Note: the PDK is modified. The flow below ran on IHP SG13G2 with a modified .lib file, in which the cells' delays, pin capacitances and power were randomly rescaled. The results are therefore not those of the original IHP SG13G2. The other PDK files (.lef, .gds, wire RC) are unchanged.

==> src/rtl/csr_reg_pkg.sv <==
// ============================================================================
// Module      : csr_reg_pkg
// Description : Shared CSR definitions: address width, CSR addresses, mstatus
//               bit positions and small helpers for read/write value shaping.
// Revision    : 1.0 - initial release
// ============================================================================
`default_nettype none

package csr_reg_pkg;

    localparam int CSR_ADDR_WIDTH = 12;

    typedef logic [CSR_ADDR_WIDTH-1:0] csr_addr_t;

    localparam csr_addr_t CSR_MSTATUS   = 12'h300;
    localparam csr_addr_t CSR_MIE       = 12'h304;
    localparam csr_addr_t CSR_MTVEC     = 12'h305;
    localparam csr_addr_t CSR_MSCRATCH  = 12'h340;
    localparam csr_addr_t CSR_MEPC      = 12'h341;
    localparam csr_addr_t CSR_MCAUSE    = 12'h342;
    localparam csr_addr_t CSR_MCYCLE    = 12'hB00;
    localparam csr_addr_t CSR_MCYCLEH   = 12'hB80;
    localparam csr_addr_t CSR_MINSTRET  = 12'hB02;
    localparam csr_addr_t CSR_MINSTRETH = 12'hB82;
    localparam csr_addr_t CSR_CYCLE     = 12'hC00;
    localparam csr_addr_t CSR_CYCLEH    = 12'hC80;

    localparam int MSTATUS_MIE_BIT  = 3;
    localparam int MSTATUS_MPIE_BIT = 7;
    localparam int MSTATUS_MPP_LSB  = 11;

    // Machine-only core: MPP is hardwired to M-mode (2'b11).
    localparam logic [31:0] MSTATUS_MPP_VALUE = 32'(2'b11) << MSTATUS_MPP_LSB;

    // Assemble the architectural mstatus view from its two stored bits.
    function automatic logic [31:0] mstatus_value(input logic mie, input logic mpie);
        logic [31:0] v;
        v                   = MSTATUS_MPP_VALUE;
        v[MSTATUS_MIE_BIT]  = mie;
        v[MSTATUS_MPIE_BIT] = mpie;
        return v;
    endfunction

    // Addresses that accept software writes (read-only aliases excluded).
    function automatic logic is_writable(input csr_addr_t addr);
        return addr inside {CSR_MSTATUS, CSR_MIE, CSR_MTVEC, CSR_MSCRATCH,
                            CSR_MEPC, CSR_MCAUSE, CSR_MCYCLE, CSR_MCYCLEH,
                            CSR_MINSTRET, CSR_MINSTRETH};
    endfunction

    // Value a register would hold after a software write of wdata.
    function automatic logic [31:0] write_mask(input csr_addr_t addr, input logic [31:0] wdata);
        logic [31:0] v;
        case (addr)
            CSR_MSTATUS:         v = mstatus_value(wdata[MSTATUS_MIE_BIT], wdata[MSTATUS_MPIE_BIT]);
            CSR_MTVEC, CSR_MEPC: v = {wdata[31:2], 2'b00};
            default:             v = wdata;
        endcase
        return v;
    endfunction

endpackage

`default_nettype wire

==> src/rtl/csr_reg_if.sv <==
// ============================================================================
// Module      : csr_reg_if
// Description : Bus bundle between the pipeline and the CSR file.
//               slave  : the CSR file (csr_reg)
//               master : the pipeline / testbench driving it
//               Signals: read port (raddr/rdata), write port (we/waddr/wdata),
//               trap entry (trap/epc/cause), mret, retire, and registered
//               mtvec/mepc/mie outputs.
// Revision    : 1.0 - initial release
// ============================================================================
`default_nettype none

interface csr_reg_if;
    import csr_reg_pkg::*;

    logic [CSR_ADDR_WIDTH-1:0] csr_raddr_i;
    logic [31:0]               csr_rdata_o;
    logic                      csr_we_i;
    logic [CSR_ADDR_WIDTH-1:0] csr_waddr_i;
    logic [31:0]               csr_wdata_i;
    logic                      trap_i;
    logic [31:0]               trap_epc_i;
    logic [31:0]               trap_cause_i;
    logic                      mret_i;
    logic                      retire_i;
    logic [31:0]               mtvec_o;
    logic [31:0]               mepc_o;
    logic                      mie_o;

    modport slave (
        input  csr_raddr_i, csr_we_i, csr_waddr_i, csr_wdata_i,
               trap_i, trap_epc_i, trap_cause_i, mret_i, retire_i,
        output csr_rdata_o, mtvec_o, mepc_o, mie_o
    );

    modport master (
        output csr_raddr_i, csr_we_i, csr_waddr_i, csr_wdata_i,
               trap_i, trap_epc_i, trap_cause_i, mret_i, retire_i,
        input  csr_rdata_o, mtvec_o, mepc_o, mie_o
    );

endinterface

`default_nettype wire

==> src/rtl/csr_counter64.sv <==
// ============================================================================
// Module      : csr_counter64
// Description : 64-bit wrapping counter with independently writable halves.
//               clk_i/rst_n_i : clock, async active-low reset
//               inc_i         : add one this cycle
//               we_lo_i/we_hi_i, wdata_i : software write of a 32-bit half
//               value_o       : current 64-bit count
// Revision    : 1.0 - initial release
// ============================================================================
`default_nettype none

module csr_counter64 (
    input  wire logic        clk_i,
    input  wire logic        rst_n_i,
    input  wire logic        inc_i,
    input  wire logic        we_lo_i,
    input  wire logic        we_hi_i,
    input  wire logic [31:0] wdata_i,
    output logic      [63:0] value_o
);

    logic [63:0] cnt_q;
    logic [63:0] cnt_inc;
    logic [31:0] lo_d;
    logic [31:0] hi_d;

    // The increment (and its carry) is formed from the pre-write value, so a
    // written half simply replaces its slice while the other half keeps it.
    always_comb begin
        cnt_inc = cnt_q + 64'(inc_i);
        lo_d    = we_lo_i ? wdata_i : cnt_inc[31:0];
        hi_d    = we_hi_i ? wdata_i : cnt_inc[63:32];
    end

    always_ff @(posedge clk_i or negedge rst_n_i) begin
        if (!rst_n_i) begin
            cnt_q <= 64'h0;
        end else begin
            cnt_q <= {hi_d, lo_d};
        end
    end

    assign value_o = cnt_q;

endmodule

`default_nettype wire

==> src/rtl/csr_reg.sv <==
// ============================================================================
// Module      : csr_reg
// Description : Machine-mode CSR file: mstatus, mie, mtvec, mscratch, mepc,
//               mcause and the mcycle/minstret counters (with user cycle
//               aliases). Combinational read with write bypass, trap entry
//               and mret handling.
//               clk_i   : clock
//               rst_n_i : async active-low reset
//               bus     : csr_reg_if.slave (read/write ports, trap, mret,
//                         retire, registered mtvec/mepc/mie outputs)
// Revision    : 1.0 - initial release
// ============================================================================
`default_nettype none

module csr_reg
    import csr_reg_pkg::*;
(
    input  wire logic clk_i,
    input  wire logic rst_n_i,
    csr_reg_if.slave  bus
);

    logic        mstatus_mie_q,  mstatus_mie_d;
    logic        mstatus_mpie_q, mstatus_mpie_d;
    logic [31:0] mie_q,      mie_d;
    logic [31:0] mtvec_q,    mtvec_d;
    logic [31:0] mscratch_q, mscratch_d;
    logic [31:0] mepc_q,     mepc_d;
    logic [31:0] mcause_q,   mcause_d;

    logic [63:0] mcycle;
    logic [63:0] minstret;
    logic [31:0] wdata_masked;
    logic [31:0] rdata;
    logic        bypass;

    function automatic logic we_hit(input logic we, input csr_addr_t waddr, input csr_addr_t addr);
        return we && (waddr == addr);
    endfunction

    assign wdata_masked = write_mask(bus.csr_waddr_i, bus.csr_wdata_i);

    // ---------------------------------------------------------------- counters
    csr_counter64 u_mcycle (
        .clk_i   (clk_i),
        .rst_n_i (rst_n_i),
        .inc_i   (1'b1),
        .we_lo_i (we_hit(bus.csr_we_i, bus.csr_waddr_i, CSR_MCYCLE)),
        .we_hi_i (we_hit(bus.csr_we_i, bus.csr_waddr_i, CSR_MCYCLEH)),
        .wdata_i (bus.csr_wdata_i),
        .value_o (mcycle)
    );

    csr_counter64 u_minstret (
        .clk_i   (clk_i),
        .rst_n_i (rst_n_i),
        .inc_i   (bus.retire_i),
        .we_lo_i (we_hit(bus.csr_we_i, bus.csr_waddr_i, CSR_MINSTRET)),
        .we_hi_i (we_hit(bus.csr_we_i, bus.csr_waddr_i, CSR_MINSTRETH)),
        .wdata_i (bus.csr_wdata_i),
        .value_o (minstret)
    );

    // -------------------------------------------------------------- next state
    always_comb begin
        mstatus_mie_d  = mstatus_mie_q;
        mstatus_mpie_d = mstatus_mpie_q;
        mie_d          = mie_q;
        mtvec_d        = mtvec_q;
        mscratch_d     = mscratch_q;
        mepc_d         = mepc_q;
        mcause_d       = mcause_q;

        if (we_hit(bus.csr_we_i, bus.csr_waddr_i, CSR_MIE))      mie_d      = wdata_masked;
        if (we_hit(bus.csr_we_i, bus.csr_waddr_i, CSR_MTVEC))    mtvec_d    = wdata_masked;
        if (we_hit(bus.csr_we_i, bus.csr_waddr_i, CSR_MSCRATCH)) mscratch_d = wdata_masked;
        if (we_hit(bus.csr_we_i, bus.csr_waddr_i, CSR_MEPC))     mepc_d     = wdata_masked;
        if (we_hit(bus.csr_we_i, bus.csr_waddr_i, CSR_MCAUSE))   mcause_d   = wdata_masked;

        // Trap/mret are evaluated last so they override software writes to
        // the registers they own; trap also outranks mret.
        if (bus.trap_i) begin
            mepc_d         = {bus.trap_epc_i[31:2], 2'b00};
            mcause_d       = bus.trap_cause_i;
            mstatus_mpie_d = mstatus_mie_q;
            mstatus_mie_d  = 1'b0;
        end else if (bus.mret_i) begin
            mstatus_mie_d  = mstatus_mpie_q;
            mstatus_mpie_d = 1'b1;
        end else if (we_hit(bus.csr_we_i, bus.csr_waddr_i, CSR_MSTATUS)) begin
            mstatus_mie_d  = bus.csr_wdata_i[MSTATUS_MIE_BIT];
            mstatus_mpie_d = bus.csr_wdata_i[MSTATUS_MPIE_BIT];
        end
    end

    always_ff @(posedge clk_i or negedge rst_n_i) begin
        if (!rst_n_i) begin
            mstatus_mie_q  <= 1'b0;
            mstatus_mpie_q <= 1'b0;
            mie_q          <= 32'h0;
            mtvec_q        <= 32'h0;
            mscratch_q     <= 32'h0;
            mepc_q         <= 32'h0;
            mcause_q       <= 32'h0;
        end else begin
            mstatus_mie_q  <= mstatus_mie_d;
            mstatus_mpie_q <= mstatus_mpie_d;
            mie_q          <= mie_d;
            mtvec_q        <= mtvec_d;
            mscratch_q     <= mscratch_d;
            mepc_q         <= mepc_d;
            mcause_q       <= mcause_d;
        end
    end

    // -------------------------------------------------------------- read port
    // Bypass is suppressed while reset is asserted so the read port shows
    // the reset state rather than a write that will never land.
    assign bypass = rst_n_i && bus.csr_we_i && (bus.csr_waddr_i == bus.csr_raddr_i)
                    && is_writable(bus.csr_waddr_i);

    always_comb begin
        rdata = 32'h0;
        case (bus.csr_raddr_i)
            CSR_MSTATUS:               rdata = mstatus_value(mstatus_mie_q, mstatus_mpie_q);
            CSR_MIE:                   rdata = mie_q;
            CSR_MTVEC:                 rdata = mtvec_q;
            CSR_MSCRATCH:              rdata = mscratch_q;
            CSR_MEPC:                  rdata = mepc_q;
            CSR_MCAUSE:                rdata = mcause_q;
            CSR_MCYCLE,  CSR_CYCLE:    rdata = mcycle[31:0];
            CSR_MCYCLEH, CSR_CYCLEH:   rdata = mcycle[63:32];
            CSR_MINSTRET:              rdata = minstret[31:0];
            CSR_MINSTRETH:             rdata = minstret[63:32];
            default:                   rdata = 32'h0;
        endcase
        if (bypass) begin
            rdata = wdata_masked;
        end
    end

    assign bus.csr_rdata_o = rdata;
    assign bus.mtvec_o     = mtvec_q;
    assign bus.mepc_o      = mepc_q;
    assign bus.mie_o       = mstatus_mie_q;

endmodule

`default_nettype wire

==> src/flat_wrapper.sv <==
// flat-port wrapper written by rule: the top's interface ports become plain ports
module csr_reg_flat import csr_reg_pkg::*;
  (clk_i, rst_n_i, bus_csr_raddr_i, bus_csr_we_i, bus_csr_waddr_i, bus_csr_wdata_i, bus_trap_i, bus_trap_epc_i, bus_trap_cause_i, bus_mret_i, bus_retire_i, bus_csr_rdata_o, bus_mtvec_o, bus_mepc_o, bus_mie_o);
  csr_reg_if bus_i ();
  input  wire logic clk_i;
  input  wire logic rst_n_i;
  input wire logic [$bits(bus_i.csr_raddr_i)-1:0] bus_csr_raddr_i;
  input wire logic [$bits(bus_i.csr_we_i)-1:0] bus_csr_we_i;
  input wire logic [$bits(bus_i.csr_waddr_i)-1:0] bus_csr_waddr_i;
  input wire logic [$bits(bus_i.csr_wdata_i)-1:0] bus_csr_wdata_i;
  input wire logic [$bits(bus_i.trap_i)-1:0] bus_trap_i;
  input wire logic [$bits(bus_i.trap_epc_i)-1:0] bus_trap_epc_i;
  input wire logic [$bits(bus_i.trap_cause_i)-1:0] bus_trap_cause_i;
  input wire logic [$bits(bus_i.mret_i)-1:0] bus_mret_i;
  input wire logic [$bits(bus_i.retire_i)-1:0] bus_retire_i;
  output wire logic [$bits(bus_i.csr_rdata_o)-1:0] bus_csr_rdata_o;
  output wire logic [$bits(bus_i.mtvec_o)-1:0] bus_mtvec_o;
  output wire logic [$bits(bus_i.mepc_o)-1:0] bus_mepc_o;
  output wire logic [$bits(bus_i.mie_o)-1:0] bus_mie_o;
  assign bus_i.csr_raddr_i = bus_csr_raddr_i;
  assign bus_i.csr_we_i = bus_csr_we_i;
  assign bus_i.csr_waddr_i = bus_csr_waddr_i;
  assign bus_i.csr_wdata_i = bus_csr_wdata_i;
  assign bus_i.trap_i = bus_trap_i;
  assign bus_i.trap_epc_i = bus_trap_epc_i;
  assign bus_i.trap_cause_i = bus_trap_cause_i;
  assign bus_i.mret_i = bus_mret_i;
  assign bus_i.retire_i = bus_retire_i;
  assign bus_csr_rdata_o = bus_i.csr_rdata_o;
  assign bus_mtvec_o = bus_i.mtvec_o;
  assign bus_mepc_o = bus_i.mepc_o;
  assign bus_mie_o = bus_i.mie_o;
  csr_reg u_core (.clk_i(clk_i), .rst_n_i(rst_n_i), .bus(bus_i));
endmodule
==> config.mk <==
export PLATFORM = ihp-sg13g2
export DESIGN_NAME = csr_reg_flat
export DESIGN_NICKNAME = d
export VERILOG_FILES = /design/src/rtl/csr_reg_pkg.sv /design/src/rtl/csr_reg_if.sv /design/src/rtl/csr_counter64.sv /design/src/rtl/csr_reg.sv /design/src/flat_wrapper.sv
export SDC_FILE = /design/constraint.sdc
export NUM_CORES = 1
export LEC_CHECK = 0
export BUFFER_PORTS_ARGS = -buffer_cell sg13g2_buf_4
export CORE_UTILIZATION = 50
export CTS_CLUSTER_SIZE = 7
export DETAILED_ROUTE_END_ITERATION = 16
export LIB_FILES = /design/modified/sg13g2_stdcell_typ_1p20V_25C.lib
export PLACE_DENSITY = 0.8
export SYNTH_ARGS = -nofsm -noshare
export SYNTH_HDL_FRONTEND = slang
export SYNTH_SLANG_ARGS = --single-unit
==> constraint.sdc <==
create_clock -name clk_i -period 4.8 [get_ports clk_i]
set_input_delay 1.2 -clock clk_i [delete_from_list [all_inputs] [get_ports clk_i]]
set_output_delay 1.2 -clock clk_i [all_outputs]
set_load 0.1 [all_outputs]
==> ihp-sg13g2_excerpts/config.mk <==
# Excerpt of ihp-sg13g2/config.mk
# A value set with ?= is a default, which the design's own settings replace.
export DONT_USE_CELLS += \
sg13g2_lgcp_1 \
sg13g2_sighold \
sg13g2_slgcp_1 \
sg13g2_dfrbp_2
export IO_PLACER_V ?= Metal2
export IO_PLACER_H ?= Metal3
export CORE_MARGIN ?= 17.5
export PLACE_DENSITY ?= 0.65
export MIN_ROUTING_LAYER    ?= Metal2
export MAX_ROUTING_LAYER    ?= Metal5
==> ihp-sg13g2_excerpts/tech.lef <==
# Excerpt of ihp-sg13g2/lef/sg13g2_tech.lef
LAYER Metal2
  TYPE ROUTING ;
  DIRECTION VERTICAL ;
  PITCH 0.48 ;
  WIDTH 0.20 ;
END Metal2
LAYER Metal3
  TYPE ROUTING ;
  DIRECTION HORIZONTAL ;
  PITCH 0.42 ;
  WIDTH 0.20 ;
END Metal3
LAYER Metal4
  TYPE ROUTING ;
  DIRECTION VERTICAL ;
  PITCH 0.48 ;
  WIDTH 0.20 ;
END Metal4
LAYER Metal5
  TYPE ROUTING ;
  DIRECTION HORIZONTAL ;
  PITCH 0.42 ;
  WIDTH 0.20 ;
END Metal5
# Excerpt of ihp-sg13g2/lef/sg13g2_stdcell.lef
SITE CoreSite
  CLASS CORE ;
  SIZE 0.48 BY 3.78 ;
END CoreSite
==> ihp-sg13g2_excerpts/setRC.tcl <==
# Excerpt of ihp-sg13g2/setRC.tcl
# kohm/um and pF/um, for estimates until the routed wires are extracted.
set_layer_rc -layer Metal2 -resistance 2.53519E-03 -capacitance 1.69121E-04
set_layer_rc -layer Metal3 -resistance 1.54329E-03 -capacitance 1.82832E-04
set_layer_rc -layer Metal4 -resistance 6.31424E-04 -capacitance 1.66454E-04
set_layer_rc -layer Metal5 -resistance 6.84051E-04 -capacitance 8.57431E-05
set_wire_rc -signal -resistance 2.07259E-03 -capacitance 1.73072E-04
set_wire_rc -clock -resistance 2.48603E-03 -capacitance 1.44812E-04
==> ihp-sg13g2_excerpts/modified/cells.lib <==
/* modified .lib: these are not the original PDK's values */
/* Excerpt of the modified library that the flow read. Cells: for some kinds of gate, the type with
   the most instances after synthesis of the first run. Some cells of the worst setup path after
   synthesis of the first run are included. Delay tables are given for some arcs of that path, cut
   to the rows and columns near its slews and loads. Of an arc's conditions, only those that set its
   delay on the path are kept. Further tables are examples, with their first few index points only.
   Everything else is left out. */
/* /design/modified/sg13g2_stdcell_typ_1p20V_25C.lib (modified) */
library (sg13g2_stdcell_typ_1p20V_25C) {
  delay_model : table_lookup;
  capacitive_load_unit (1,pf);
  leakage_power_unit : "1pW";
  time_unit : "1ns";
  voltage_unit : "1V";
  input_threshold_pct_fall : 50;
  input_threshold_pct_rise : 50;
  nom_voltage : 1.2;
  output_threshold_pct_fall : 50;
  output_threshold_pct_rise : 50;
  slew_lower_threshold_pct_fall : 20;
  slew_lower_threshold_pct_rise : 20;
  slew_upper_threshold_pct_fall : 80;
  slew_upper_threshold_pct_rise : 80;
  power_lut_template (POWER_7x7ds1) {
    variable_1 : input_transition_time;
    variable_2 : total_output_net_capacitance;
  }
  lu_table_template (TIMING_DELAY_7x7ds1) {
    variable_1 : input_net_transition;
    variable_2 : total_output_net_capacitance;
  }
  power_lut_template (passive_POWER_7x1ds1) {
    variable_1 : input_transition_time;
  }
  cell (sg13g2_a21oi_1) {
    area : 9.072;
    cell_leakage_power : 240.402;
    pin (Y) {
      direction : "output";
      function : "!((A1*A2)+B1)";
    }
    pin (A1) {
      direction : "input";
      capacitance : 0.00277281;
      rise_capacitance : 0.00274705;
      fall_capacitance : 0.00279857;
    }
    pin (A2) {
      direction : "input";
      capacitance : 0.00280553;
      rise_capacitance : 0.00284815;
      fall_capacitance : 0.00276291;
    }
    pin (B1) {
      direction : "input";
      capacitance : 0.00264803;
      rise_capacitance : 0.0027129;
      fall_capacitance : 0.00258317;
    }
  }
  cell (sg13g2_a221oi_1) {
    area : 14.5152;
    pin (Y) {
      direction : "output";
      function : "!((A1*A2)+(B1*B2)+C1)";
      timing () {
        related_pin : "A1";
        timing_sense : negative_unate;
        timing_type : combinational;
        when : "(A2 * !B1 * !B2 * !C1)";
        cell_fall (TIMING_DELAY_7x7ds1) {
          index_1 ("0.0966, 0.174");
          index_2 ("0.001, 0.0234");
          values ( \
            "0.11978, 0.265127", \
            "0.153055, 0.317869" \
          );
        }
      }
    }
    pin (A1) {
      direction : "input";
      capacitance : 0.00272923;
      rise_capacitance : 0.00270595;
      fall_capacitance : 0.0027525;
    }
    pin (A2) {
      direction : "input";
      capacitance : 0.00276227;
      rise_capacitance : 0.0028067;
      fall_capacitance : 0.00271785;
    }
    pin (B1) {
      direction : "input";
      capacitance : 0.00269057;
      rise_capacitance : 0.00268291;
      fall_capacitance : 0.00269822;
    }
    pin (B2) {
      direction : "input";
      capacitance : 0.00277894;
      rise_capacitance : 0.00283843;
      fall_capacitance : 0.00271946;
    }
    pin (C1) {
      direction : "input";
      capacitance : 0.00262743;
      rise_capacitance : 0.0026987;
      fall_capacitance : 0.00255616;
    }
  }
  cell (sg13g2_a22oi_1) {
    area : 10.8486;
    pin (Y) {
      direction : "output";
      function : "!((A1*A2)+(B1*B2))";
      timing () {
        related_pin : "B2";
        timing_sense : negative_unate;
        timing_type : combinational;
        when : "(A1 * !A2)";
        cell_rise (TIMING_DELAY_7x7ds1) {
          index_1 ("0.0966, 0.174");
          index_2 ("0.0648, 0.108");
          values ( \
            "0.624664, 0.965634", \
            "0.671971, 1.01281" \
          );
        }
      }
    }
    pin (A1) {
      direction : "input";
      capacitance : 0.00285532;
      rise_capacitance : 0.00283412;
      fall_capacitance : 0.00287652;
    }
    pin (A2) {
      direction : "input";
      capacitance : 0.00284803;
      rise_capacitance : 0.0028953;
      fall_capacitance : 0.00280078;
    }
    pin (B1) {
      direction : "input";
      capacitance : 0.00279484;
      rise_capacitance : 0.00292105;
      fall_capacitance : 0.00266864;
    }
    pin (B2) {
      direction : "input";
      capacitance : 0.00277416;
      rise_capacitance : 0.00283249;
      fall_capacitance : 0.00271584;
    }
  }
  cell (sg13g2_and2_1) {
    area : 9.072;
    cell_leakage_power : 254.579;
    pin (X) {
      direction : "output";
      function : "(A*B)";
      timing () {
        related_pin : "B";
        timing_sense : positive_unate;
        timing_type : combinational;
        cell_rise (TIMING_DELAY_7x7ds1) {
          index_1 ("0.0966, 0.174, 0.3294");
          index_2 ("0.001, 0.0234");
          values ( \
            "0.0987285, 0.166272", \
            "0.119174, 0.187879", \
            "0.148666, 0.219819" \
          );
        }
      }
    }
    pin (A) {
      direction : "input";
      capacitance : 0.0021866;
      rise_capacitance : 0.00218816;
      fall_capacitance : 0.00218504;
    }
    pin (B) {
      direction : "input";
      capacitance : 0.00218106;
      rise_capacitance : 0.00222697;
      fall_capacitance : 0.00213516;
    }
  }
  cell (sg13g2_buf_1) {
    area : 7.2576;
    cell_leakage_power : 234.975;
    pin (X) {
      direction : "output";
      function : "A";
      timing () {
        related_pin : "A";
        timing_sense : positive_unate;
        timing_type : combinational;
        cell_fall (TIMING_DELAY_7x7ds1) {
          index_1 ("0.0186, 0.0966, 0.174");
          index_2 ("0.001, 0.0234, 0.039");
          values ( \
            "0.0864252, 0.176941, 0.234149", \
            "0.140189, 0.233103, 0.290419", \
            "0.17289, 0.268081, 0.325576" \
          );
        }
      }
    }
    pin (A) {
      direction : "input";
      capacitance : 0.00221812;
      rise_capacitance : 0.00224688;
      fall_capacitance : 0.00218937;
    }
  }
  cell (sg13g2_buf_2) {
    area : 9.072;
    pin (X) {
      direction : "output";
      function : "A";
      timing () {
        related_pin : "A";
        timing_sense : positive_unate;
        timing_type : combinational;
        cell_rise (TIMING_DELAY_7x7ds1) {
          index_1 ("0.0186, 0.0966, 0.174");
          index_2 ("0.001, 0.0468, 0.078");
          values ( \
            "0.091952, 0.206971, 0.278746", \
            "0.153354, 0.270146, 0.341842", \
            "0.193082, 0.312304, 0.384109" \
          );
        }
      }
    }
    pin (A) {
      direction : "input";
      capacitance : 0.00256687;
      rise_capacitance : 0.00260974;
      fall_capacitance : 0.00252401;
    }
  }
  cell (sg13g2_dfrbpq_1) {
    area : 48.9888;
    cell_leakage_power : 786.195;
    pin (Q) {
      direction : "output";
      function : "IQ";
      timing () {
        related_pin : "CLK";
        timing_sense : non_unate;
        timing_type : rising_edge;
        cell_rise (TIMING_DELAY_7x7ds1) {
          index_1 ("0.0186, 0.0966, 0.174");
          index_2 ("0.001, 0.0234");
          values ( \
            "0.19539, 0.276945", \
            "0.242354, 0.324627", \
            "0.27444, 0.356563" \
          );
        }
      }
    }
    pin (CLK) {
      direction : "input";
      capacitance : 0.0026312;
      rise_capacitance : 0.00282088;
      fall_capacitance : 0.00240989;
      internal_power () {
        rise_power (passive_POWER_7x1ds1) {
          index_1 ("0.0186, 0.0966, 0.174");
          values ( \
            "0.0151341, 0.0146049, 0.0146411" \
          );
        }
      }
    }
    pin (D) {
      direction : "input";
      capacitance : 0.00134864;
      rise_capacitance : 0.00133905;
      fall_capacitance : 0.00135823;
    }
    pin (RESET_B) {
      direction : "input";
      capacitance : 0.00483233;
      rise_capacitance : 0.00484176;
      fall_capacitance : 0.00482446;
    }
    ff (IQ,IQN) {
      clear : "RESET_B'";
      clocked_on : "CLK";
      next_state : "D";
    }
  }
  cell (sg13g2_inv_1) {
    area : 5.4432;
    cell_leakage_power : 136.717;
    pin (Y) {
      direction : "output";
      function : "!(A)";
      timing () {
        related_pin : "A";
        timing_sense : negative_unate;
        timing_type : combinational;
        cell_rise (TIMING_DELAY_7x7ds1) {
          index_1 ("0.0186, 0.0966, 0.174");
          index_2 ("0.001, 0.0234");
          values ( \
            "0.0203591, 0.0840479", \
            "0.0394351, 0.126105", \
            "0.0489647, 0.15942" \
          );
        }
      }
    }
    pin (A) {
      direction : "input";
      capacitance : 0.00283878;
      rise_capacitance : 0.00289001;
      fall_capacitance : 0.00278755;
    }
  }
  cell (sg13g2_mux2_1) {
    area : 18.144;
    cell_leakage_power : 344.875;
    pin (X) {
      direction : "output";
      function : "(!S*A0)+(S*A1)";
      timing () {
        related_pin : "A0";
        timing_sense : positive_unate;
        timing_type : combinational;
        cell_rise (TIMING_DELAY_7x7ds1) {
          index_1 ("0.0186, 0.0966");
          index_2 ("0.001, 0.0234, 0.039");
          values ( \
            "0.104979, 0.198819, 0.257803", \
            "0.152169, 0.246451, 0.305563" \
          );
        }
      }
      internal_power () {
        related_pin : "S";
        rise_power (POWER_7x7ds1) {
          index_1 ("0.0186, 0.0966, 0.174");
          index_2 ("0.001, 0.0234, 0.039");
          values ( \
            "0.00816909, 0.00851163, 0.00853638", \
            "0.00808689, 0.00841206, 0.00846462", \
            "0.00805881, 0.00832026, 0.0083757" \
          );
        }
      }
    }
    pin (A0) {
      direction : "input";
      capacitance : 0.00300299;
      rise_capacitance : 0.00304885;
      fall_capacitance : 0.00295713;
    }
    pin (A1) {
      direction : "input";
      capacitance : 0.00311538;
      rise_capacitance : 0.00316105;
      fall_capacitance : 0.00306971;
    }
    pin (S) {
      direction : "input";
      capacitance : 0.00545433;
      rise_capacitance : 0.00550432;
      fall_capacitance : 0.00540435;
    }
  }
  cell (sg13g2_nand2_1) {
    area : 7.2576;
    cell_leakage_power : 88.5577;
    pin (Y) {
      direction : "output";
      function : "!(A*B)";
      timing () {
        related_pin : "A";
        timing_sense : negative_unate;
        timing_type : combinational;
        cell_rise (TIMING_DELAY_7x7ds1) {
          index_1 ("0.0186, 0.0966, 0.174");
          index_2 ("0.001, 0.0234");
          values ( \
            "0.0281703, 0.107707", \
            "0.0541949, 0.160596", \
            "0.0671823, 0.202502" \
          );
        }
      }
      internal_power () {
        related_pin : "B";
        rise_power (POWER_7x7ds1) {
          index_1 ("0.0186, 0.0966, 0.174");
          index_2 ("0.001, 0.0234, 0.039");
          values ( \
            "0.00316495, 0.00340433, 0.00336428", \
            "0.00291743, 0.00318346, 0.00319189", \
            "0.00310619, 0.0030834, 0.00314361" \
          );
        }
      }
    }
    pin (A) {
      direction : "input";
      capacitance : 0.00259734;
      rise_capacitance : 0.00263488;
      fall_capacitance : 0.0025598;
    }
    pin (B) {
      direction : "input";
      capacitance : 0.00268031;
      rise_capacitance : 0.00278643;
      fall_capacitance : 0.00257418;
    }
  }
  cell (sg13g2_nor2_1) {
    area : 7.2576;
    cell_leakage_power : 112.776;
    pin (Y) {
      direction : "output";
      function : "!(A+B)";
    }
    pin (A) {
      direction : "input";
      capacitance : 0.00380085;
      rise_capacitance : 0.00376523;
      fall_capacitance : 0.00383647;
    }
    pin (B) {
      direction : "input";
      capacitance : 0.00364882;
      rise_capacitance : 0.00374096;
      fall_capacitance : 0.00355668;
    }
  }
  cell (sg13g2_nor4_1) {
    area : 10.8864;
    pin (Y) {
      direction : "output";
      function : "!(A+B+C+D)";
      timing () {
        related_pin : "C";
        timing_sense : negative_unate;
        timing_type : combinational;
        cell_rise (TIMING_DELAY_7x7ds1) {
          index_1 ("0.0186, 0.0966, 0.174, 0.3294");
          index_2 ("0.001, 0.0234");
          values ( \
            "0.163044, 0.608795", \
            "0.203015, 0.651946", \
            "0.231373, 0.69283", \
            "0.272649, 0.775286" \
          );
        }
      }
    }
    pin (A) {
      direction : "input";
      capacitance : 0.00373344;
      rise_capacitance : 0.0036905;
      fall_capacitance : 0.00377636;
    }
    pin (B) {
      direction : "input";
      capacitance : 0.00375375;
      rise_capacitance : 0.00374234;
      fall_capacitance : 0.00376515;
    }
    pin (C) {
      direction : "input";
      capacitance : 0.00371541;
      rise_capacitance : 0.00373271;
      fall_capacitance : 0.0036981;
    }
    pin (D) {
      direction : "input";
      capacitance : 0.00354074;
      rise_capacitance : 0.00365557;
      fall_capacitance : 0.00342591;
    }
  }
  cell (sg13g2_o21ai_1) {
    area : 9.072;
    cell_leakage_power : 168.431;
    pin (Y) {
      direction : "output";
      function : "!((A1+A2)*B1)";
      timing () {
        related_pin : "A1";
        timing_sense : negative_unate;
        timing_type : combinational;
        cell_rise (TIMING_DELAY_7x7ds1) {
          index_1 ("0.0186, 0.0966");
          index_2 ("0.001, 0.0234, 0.039");
          values ( \
            "0.0882308, 0.295188, 0.436899", \
            "0.12586, 0.337962, 0.480047" \
          );
        }
      }
    }
    pin (A1) {
      direction : "input";
      capacitance : 0.00296696;
      rise_capacitance : 0.00304848;
      fall_capacitance : 0.00288545;
    }
    pin (A2) {
      direction : "input";
      capacitance : 0.00293973;
      rise_capacitance : 0.00310424;
      fall_capacitance : 0.00277522;
    }
    pin (B1) {
      direction : "input";
      capacitance : 0.00282447;
      rise_capacitance : 0.00290367;
      fall_capacitance : 0.00274528;
    }
  }
  cell (sg13g2_or2_1) {
    area : 9.072;
    cell_leakage_power : 184.981;
    pin (X) {
      direction : "output";
      function : "(A+B)";
      timing () {
        related_pin : "A";
        timing_sense : positive_unate;
        timing_type : combinational;
        cell_fall (TIMING_DELAY_7x7ds1) {
          index_1 ("0.0186, 0.0966");
          index_2 ("0.001, 0.0234");
          values ( \
            "0.102928, 0.174687", \
            "0.135518, 0.208189" \
          );
        }
      }
    }
    pin (A) {
      direction : "input";
      capacitance : 0.00212313;
      rise_capacitance : 0.002115;
      fall_capacitance : 0.00213124;
    }
    pin (B) {
      direction : "input";
      capacitance : 0.00197552;
      rise_capacitance : 0.00202011;
      fall_capacitance : 0.00193093;
    }
  }
  cell (sg13g2_xnor2_1) {
    area : 14.5152;
    cell_leakage_power : 446.016;
    pin (Y) {
      direction : "output";
      function : "!(A^B)";
      timing () {
        related_pin : "A";
        timing_sense : non_unate;
        timing_type : combinational;
        cell_rise (TIMING_DELAY_7x7ds1) {
          index_1 ("0.0186, 0.0966, 0.174");
          index_2 ("0.001, 0.0234, 0.039");
          values ( \
            "0.0527642, 0.180823, 0.268057", \
            "0.0794797, 0.212026, 0.299613", \
            "0.0960758, 0.238976, 0.32732" \
          );
        }
      }
    }
    pin (A) {
      direction : "input";
      capacitance : 0.00573423;
      rise_capacitance : 0.00576808;
      fall_capacitance : 0.00570037;
    }
    pin (B) {
      direction : "input";
      capacitance : 0.00519008;
      rise_capacitance : 0.0052118;
      fall_capacitance : 0.00516835;
    }
  }
}
(results with the modified .lib)
The excerpt's cells in the synthesized netlist of the first run
Instances and area: nand2_1 (number 297, area 2155.5 um2); dfrbpq_1 (number 290, area 14206.8 um2); buf_1 (number 232, area 1683.8 um2); o21ai_1 (number 226, area 2050.3 um2); a21oi_1 (number 153, area 1388.0 um2); mux2_1 (number 134, area 2431.3 um2); nor2_1 (number 121, area 878.2 um2); xnor2_1 (number 88, area 1277.3 um2); and2_1 (number 69, area 626.0 um2); buf_2 (number 63, area 571.5 um2); a22oi_1 (number 46, area 499.0 um2); inv_1 (number 42, area 228.6 um2); nor4_1 (number 25, area 272.2 um2); a221oi_1 (number 6, area 87.1 um2); or2_1 (number 5, area 45.4 um2); other types (16) (number 362, area 4222.1 um2); total (number 2159, area 32623.0 um2).

Worst setup path after synthesis of the first run, arc by arc
Ideal clock, no wire load.

Kind: input to output. Arrival at the input port: 1.2000 ns.

Arc by arc: buf_1 (arc A -> X, edges fall -> fall, slew at the input 0.0000 ns, fanout 4, load capacitance 0.0149 pF, cell delay 0.1296 ns, arrival at the output 1.3296 ns); or2_1 (arc A -> X, edges fall -> fall, slew at the input 0.0898 ns, fanout 1, load capacitance 0.0022 pF, cell delay 0.1365 ns, arrival at the output 1.4661 ns); buf_1 (arc A -> X, edges fall -> fall, slew at the input 0.0299 ns, fanout 4, load capacitance 0.0184 pF, cell delay 0.1649 ns, arrival at the output 1.6310 ns); nor4_1 (arc C -> Y, edges fall -> rise, slew at the input 0.1073 ns, fanout 1, load capacitance 0.0022 pF, cell delay 0.2320 ns, arrival at the output 1.8630 ns); buf_1 (arc A -> X, edges rise -> rise, slew at the input 0.1806 ns, fanout 9, load capacitance 0.0246 pF, cell delay 0.2880 ns, arrival at the output 2.1510 ns); and2_1 (arc B -> X, edges rise -> rise, slew at the input 0.1799 ns, fanout 1, load capacitance 0.0026 pF, cell delay 0.1252 ns, arrival at the output 2.2762 ns); buf_2 (arc A -> X, edges rise -> rise, slew at the input 0.0295 ns, fanout 9, load capacitance 0.0253 pF, cell delay 0.1616 ns, arrival at the output 2.4378 ns); buf_2 (arc A -> X, edges rise -> rise, slew at the input 0.1024 ns, fanout 10, load capacitance 0.0282 pF, cell delay 0.2258 ns, arrival at the output 2.6636 ns); a221oi_1 (arc A1 -> Y, edges rise -> fall, slew at the input 0.1145 ns, fanout 1, load capacitance 0.0027 pF, cell delay 0.1389 ns, arrival at the output 2.8025 ns); a22oi_1 (arc B2 -> Y, edges fall -> rise, slew at the input 0.1090 ns, fanout 1, load capacitance 0.1000 pF, cell delay 0.9100 ns, arrival at the output 3.7126 ns).

Data arrival time: 3.7126 ns. Required time: 3.6000 ns. Path slack: -0.1126 ns.

(results with the modified .lib)
==> results of run 1 <==
[worst max-delay path by stage]
| stage | start | end | slack, ns |
|---|---|---|---|
| after CTS | bus_csr_raddr_i[8] | bus_csr_rdata_o[30] | -0.02 |
| after global routing | bus_csr_raddr_i[8] | bus_csr_rdata_o[20] | -0.02 |
| after floorplan | bus_csr_raddr_i[5] | bus_csr_rdata_o[3] | -0.01 |
| after global placement | bus_csr_raddr_i[8] | bus_csr_rdata_o[30] | -0.10 |
| final | bus_csr_raddr_i[0] | bus_csr_rdata_o[7] | 0.03 |
| after detailed placement | bus_csr_raddr_i[8] | bus_csr_rdata_o[15] | -0.08 |
[final cells by class]
type,instances,area (um^2),share of cell area
Sequential cell,290,14210,0.3682
Clock inverter,1,10.89,0.0002821
Multi-Input combinational cell,1523,15810,0.4098
Inverter,42,228.6,0.005924
Timing Repair Buffer,529,5940,0.1539
Clock buffer,57,2390,0.06192
[kinds of logic (layout without fill, tap and decap cells)]
group	Yosys count	in the layout	share of synthesized area
buffers and inverters	346	629	0.08181
AND/OR/NAND/NOR	801	801	0.2159
AO/OA/AOI/OAI	448	448	0.1300
flip-flops	290	290	0.4355
XOR/XNOR	140	140	0.06229
multiplexers	134	134	0.07453
[timing repair]
action	4_1_cts	5_1_grt
endpoints found under the setup margin	12	30
setup buffers	0	7
resized for setup	1	34
hold endpoints to repair	0	0
hold buffers	0	0
pin swaps	1	2
[metrics by stage]
step	std cells	hold slack, ns
6_report	2442	0.3630
5_1_grt	2442	0.3769
4_1_cts	2435	0.3685
3_5_place_dp	2377	0.3529
3_3_place_gp	2377	0.3461
2_1_floorplan	2159	0.3338
[cell usage after synthesis (14+ instances only)]
library cell,n
and2_1,69
o21ai_1,226
nand3_1,99
and4_1,14
inv_1,42
nor4_1,25
a21oi_1,153
xor2_1,52
dfrbpq_1,290
xnor2_1,88
and3_1,15
nor3_1,35
buf_2,63
nor2_1,121
nand2_1,297
a21o_1,17
a22oi_1,46
buf_1,232
nand2b_1,24
nand4_1,50
mux2_1,134
[state kept, by name, indices dropped and copies added, names as in the netlist]
signal and count:
u_core.bus.mtvec_o 32, u_core.bus.mepc_o 32, u_core.u_mcycle.value_o 64, u_core.mscratch_q 32, u_core.mie_q 32, u_core.u_minstret.value_o 64
u_core.mcause_q 32, u_core.bus.mie_o 1, u_core.mstatus_mpie_q 1
[where the power goes]
group | internal, mW | switching, mW | total, mW
Sequential | 4.56 | 0.0702 | 4.63
Combinational | 0.270 | 0.337 | 0.608
Clock | 2.13 | 0.750 | 2.88
[per-layer routing]
layer,vias up,part of all wire
Metal1,8090,-
Metal2,7815,0.46
Metal3,874,0.46
Metal4,15,0.082
Metal5,-,0.0026
==> reports/metrics.csv, run 1 <==
stage,metric,value,unit
status,run status,completed,
global_route,Total GRT Usage,0.1272,
timing,part of the cycle the worst path needs,0.9932,
synth,Synth top area share,0.4355,
timing,max-fanout violation count,0,
worst_hold_path,Hold Crit Endpoint,u_core.bus.mepc_o[1],
power,total power,8.119,mW
layout,final instance area,38590,um^2
clocking,CTS clock-pin slew for the worst setup and hold paths,0.04,ns
critical_path,worst reg2reg startpoint,u_core.u_mcycle.value_o[0],
clocking,clk root buf,buf_8,
global_route,Metal3 GRT Util,0.2068,
timing,final hold vios,0,
drt,Routed WL,84120,um
synth,register bit count reported by yosys,290,
placement,number of port buffers,220,
critical_path,most frequent CP cell,buf_4,
layout,"most common cell after layout, fill and taps aside",nand2_1,
critical_path,Bufs and invs on worst path,4,
timing,Setup Total Neg Slack,0,ns
drt,DR WL Metal3,38300,um
worst_hold_path,source of the worst hold timing path,u_core.bus.mepc_o[1],
floorplan,Die ar.,84360,um^2
critical_path,cells on worst reg2reg path,7,
drt,DRC violations left,0,
global_route,Metal4 Use GR,0.01407,
global_route,initial antenna violation count,0,
synth,Post-Syn Area,32620,um^2
power,worst vdd ir,0.003170,V
layout,antenna cell count,0,
clocking,CTS H-tree depth,3,
synth,syn avg cell area,15.11,um^2
run,max cap viols,0,
layout,fin util,0.5978,
timing,endpoints failing setup,0,
power,Lkg Pwr,3382,nW
synth,Synth area leader,dfrbpq_1,
global_route,number of global-route vias before repair,16200,
drt,WL Metal4,6888,um
power,Pwr per Cell Area,210.4,nW/um^2
floorplan,IO Pins,223,
critical_path,CP max FO,8,
global_route,largest net degree at the start of global routing,9,
synth,library cells used by synthesis,31,
timing,post-route worst setup slack,0.03265,ns
drt,DR vias/cell,6.877,
floorplan,Std-Cell Rows,67,
drt,WL Metal2,38710,um
clocking,Clock Latency Late Sink,0.58,ns
placement,dpl ws,-0.07993,ns
critical_path,crit-path cells,buf_4 > buf_2 > nor2b_1 > buf_1 > and2_1 > nand3_1 > o21ai_1 > a21oi_1 > a22oi_1 > buf_4,
layout,layout cell share with drive strength beyond 1,0.1466,
drt,Routed Antenna Nets,0,
drt,vias,16790,
critical_path,WS Path Type,in -> out,
critical_path,crit-path leading delay family,buffers and inverters,
synth,synth warn,1,
critical_path,largest stage delay on the critical path,0.43,ns
drt,DR iter-0 viols,1419,
placement,HPWL after DPL,68110,um
worst_hold_path,hold path depth,1,
timing,f_max,0.2098,GHz
placement,placed instance area,35890,um^2
synth,Synth Flop Type,dfrbpq_1,
critical_path,startpoint types,input port,
synth,Gate Count Post-Synth,2159,
critical_path,cell depth of the worst setup path,10,
floorplan,Die H,290.4,um
critical_path,worst path required time,3.60,ns
clocking,clk buf depth,3,
timing,Clock Skew,0.009681,ns
layout,"commonest non-fill, non-tap cells in the layout","296 x nand2_1, 290 x dfrbpq_1, 260 x buf_1",
worst_hold_path,Worst Hold Class,reg -> reg,
global_route,GR Metal2 Demand/Resource,0.2974,
floorplan,core outline area,64550,um^2
floorplan,Well-Tap Cells,0,
timing,Slew Limit Fails,0,
timing,Relative slew margins,0.6410,
synth,register area share after synthesis,0.4355,
critical_path,CP Data Arrival Time,3.57,ns
floorplan,Horiz. Die Dim,290.4,um
clocking,CTS tree,built,
critical_path,Worst path slowest cell,buf_4,
timing,min Tclk post-route,4.767,ns
synth,synth top area cells,"dfrbpq_1 44%, mux2_1 7.5%, nand2_1 6.6%",
clocking,CTS Sinks,290,
clocking,TritonCTS buffer count,51,
placement,gp weighted congestion,0.5630,
drt,1st-pass router iterations,5,
global_route,grt peak-use layer,Metal2,
synth,Syn Nets,2285,
critical_path,Crit. End Element,output pin,
layout,Syn-to-layout area delta,18.28,%
layout,# nets final,2563,
critical_path,Worst R2R End,u_core.u_mcycle.value_o[58],
layout,Fillers,3208,
timing,worst slew pin tran,0.9001,ns
global_route,total grt overflow,0,
drt,WL/cell,34.45,um
critical_path,Reg2Reg Setup Slack,1.44,ns
floorplan,starting density of the core,0.5054,
global_route,global-route wire length before repair,124000,um
(Power assumes the default switching activity.)
==> inputs of run 2 (changes only) <==
--- a/config.mk
+++ b/config.mk
@@ -11,6 +11,7 @@
 export DETAILED_ROUTE_END_ITERATION = 16
 export LIB_FILES = /design/modified/sg13g2_stdcell_typ_1p20V_25C.lib
 export PLACE_DENSITY = 0.8
+export SKIP_LAST_GASP = 1
 export SYNTH_ARGS = -nofsm -noshare
 export SYNTH_HDL_FRONTEND = slang
 export SYNTH_SLANG_ARGS = --single-unit
==> constraint.sdc (replaced) <==
create_clock -name clk_i -period 4.6 [get_ports clk_i]
set_input_delay 1.15 -clock clk_i [delete_from_list [all_inputs] [get_ports clk_i]]
set_output_delay 1.15 -clock clk_i [all_outputs]
set_load 0.1 [all_outputs]
(results with the modified .lib)
==> run 2 against run 1 <==
Compared with the run above:
- setup slack better by 0.013 ns
- largest cell class unchanged
- largest power group unchanged
- critical endpoint is now bus_csr_rdata_o[22]
- sequential share of layout area is 0.083 points lower
- die area is the same
==> reports/metrics.csv, run 2 (synthesis gave the netlist of run 1 again) <==
stage,metric,value,unit
power,Int Power,7.261,mW
drt,DRC violations left,0,
global_route,Total GRT Usage,0.1270,
floorplan,IO Pins,223,
critical_path,Worst path slowest cell,buf_2,
timing,Clock Skew,0.009115,ns
timing,endpoints failing setup,0,
power,Clk pwr share,0.355,
drt,DR WL Metal3,38040,um
timing,max-fanout violation count,0,
clocking,CTS H-tree depth,3,
drt,WL Metal4,6196,um
drt,Routed Antenna Nets,0,
timing,min Tclk post-route,4.554,ns
floorplan,Well-Tap Cells,0,
floorplan,starting density of the core,0.5054,
timing,part of the cycle the worst path needs,0.9900,
critical_path,Crit. End Element,output pin,
run,max cap viols,0,
layout,Fillers,3261,
critical_path,CP Data Arrival Time,3.40,ns
global_route,initial antenna violation count,0,
clocking,CTS clock-pin slew for the worst setup and hold paths,0.04,ns
drt,1st-pass router iterations,5,
power,Sw Share,0.1429,
floorplan,core outline area,64550,um^2
drt,WL/cell,34.38,um
layout,Syn-to-layout area delta,18.55,%
timing,final hold vios,0,
power,Lkg Pwr,3348,nW
layout,layout cell share with drive strength beyond 1,0.1519,
layout,"commonest non-fill, non-tap cells in the layout","297 x nand2_1, 290 x dfrbpq_1, 252 x buf_1",
timing,f_max,0.2196,GHz
floorplan,Die H,290.4,um
critical_path,startpoint types,input port,
critical_path,largest stage delay on the critical path,0.34,ns
power,Sequential Power Share,0.569,
timing,Slew Limit Fails,0,
clocking,Clock Latency Late Sink,0.58,ns
clocking,clk buf depth,3,
drt,Routed WL,83950,um
global_route,total grt overflow,0,
power,worst vdd ir,0.007512,V
worst_hold_path,Worst Hold Class,reg -> reg,
floorplan,Die ar.,84360,um^2
layout,# nets final,2563,
drt,DR vias/cell,6.861,
timing,Relative slew margins,0.6639,
clocking,CTS tree,built,
drt,vias,16760,
critical_path,most frequent CP cell,buf_2,
clocking,clk root buf,buf_8,
status,run status,completed,
clocking,TritonCTS buffer count,51,
timing,worst slew pin tran,0.8427,ns
drt,WL Metal2,39620,um
layout,antenna cell count,0,
placement,number of port buffers,220,
floorplan,Std-Cell Rows,67,
power,Comb power frac,0.075,
global_route,largest net degree at the start of global routing,9,
timing,RSZ-0062 raised after global routing,yes,
layout,final instance area,38680,um^2
power,switching power,1.211,mW
placement,gp weighted congestion,0.5787,
power,Pwr per Cell Area,219.1,nW/um^2
drt,DR iter-0 viols,1361,
layout,non-filler instance count after layout,2442,
critical_path,crit-path cells,buf_4 > nand3b_1 > buf_2 > nor4_2 > buf_2 > buf_2 > buf_1 > nand3_1 > nand4_1 > nor3_1 > a21oi_2 > buf_8,
critical_path,worst path required time,3.45,ns
critical_path,WS Path Type,in -> out,
global_route,global-route wire length before repair,123800,um
floorplan,Horiz. Die Dim,290.4,um
clocking,CTS Sinks,290,
placement,placed instance area,36060,um^2
critical_path,CP max FO,7,
global_route,number of global-route vias before repair,16200,
placement,HPWL after DPL,68420,um
layout,"most common cell after layout, fill and taps aside",nand2_1,
placement,cell count after placement,2379,
## run 2: cell types whose count changed in the layout (fill, tap and decap cells not counted), moves of 2 or more
cell and change:
buf_1 -8, and4_1 -2, and4_2 +2, buf_4 +6
## run 2: final cells by class
type	count	area [um^2]	share of cell area
multi-input cells	1523	15840	0.4095
flip-flops and latches	290	14210	0.3673
repair buffers	529	6002	0.1552
clock buffers	57	2390	0.06178
inverters	42	228.6	0.005911
clock inverters	1	10.89	0.0002815
## run 2: worst paths after layout
path                                       startpoint                           to  slack, ns  depth (start not counted)
max                               bus_csr_raddr_i[10]          bus_csr_rdata_o[22]       0.05                         12
min                                  u_core.mie_q[16]             u_core.mie_q[16]       0.37                          2
max reg2reg                u_core.u_mcycle.value_o[0]  u_core.u_mcycle.value_o[60]       1.20                          8
min reg2reg                          u_core.mie_q[16]             u_core.mie_q[16]       0.37                          2
max in group asynchronous                     rst_n_i  u_core.u_mcycle.value_o[50]       1.27                          6
min in group asynchronous                     rst_n_i              u_core.mie_q[4]       0.90                          1
## run 2: worst max-delay path, delay by kind of cell
family                 cells  cell delay [ns]
AOI/OAI and AO/OA          1             0.17
and+or+nand+nor            5             0.78
buffers and inverters      6             1.29
## run 2: routing by layer
metal	share of wire	vias to the layer above	GRT usage
Metal1	-	8081	-
Metal4	0.074	10	0.01006
Metal3	0.45	845	0.2052
Metal2	0.47	7819	0.3031
Metal5	0.0012	-	0
## run 2: metrics by stage
step | setup TNS (ns) | total power, mW | util | worst slack (ns) | hold WS (ns)
after floorplan | -0.07927 | 5.259 | - | -0.04498 | 0.3338
after global placement | -0.7067 | 5.494 | 0.5583 | -0.09174 | 0.3468
after detailed placement | -2.342 | 5.511 | 0.5586 | -0.1717 | 0.3527
after CTS | 0 | 8.454 | 0.5960 | 0.006737 | 0.3685
after global routing | -0.08446 | 8.604 | 0.5992 | -0.03963 | 0.3797
final | 0 | 8.476 | 0.5992 | 0.04600 | 0.3699
## run 2: power by group through the flow
stage	combinational, mW	sequential [mW]	clock (mW)
4_1_cts	0.629	4.83	3.00
2_1_floorplan	0.314	4.94	0
3_3_place_gp	0.611	4.88	0
5_1_grt	0.673	4.84	3.10
6_report	0.637	4.83	3.01
3_5_place_dp	0.624	4.89	0
## run 2: repair_timing
action                                  CTS  global route
hold endpoints to repair                  0             0
gates resized for setup                   1            29
gates cloned                              0             0
pin swaps                                 2             2
hold buffers                              0             0
endpoints found under the setup margin   24            32
setup buffers                             2             3
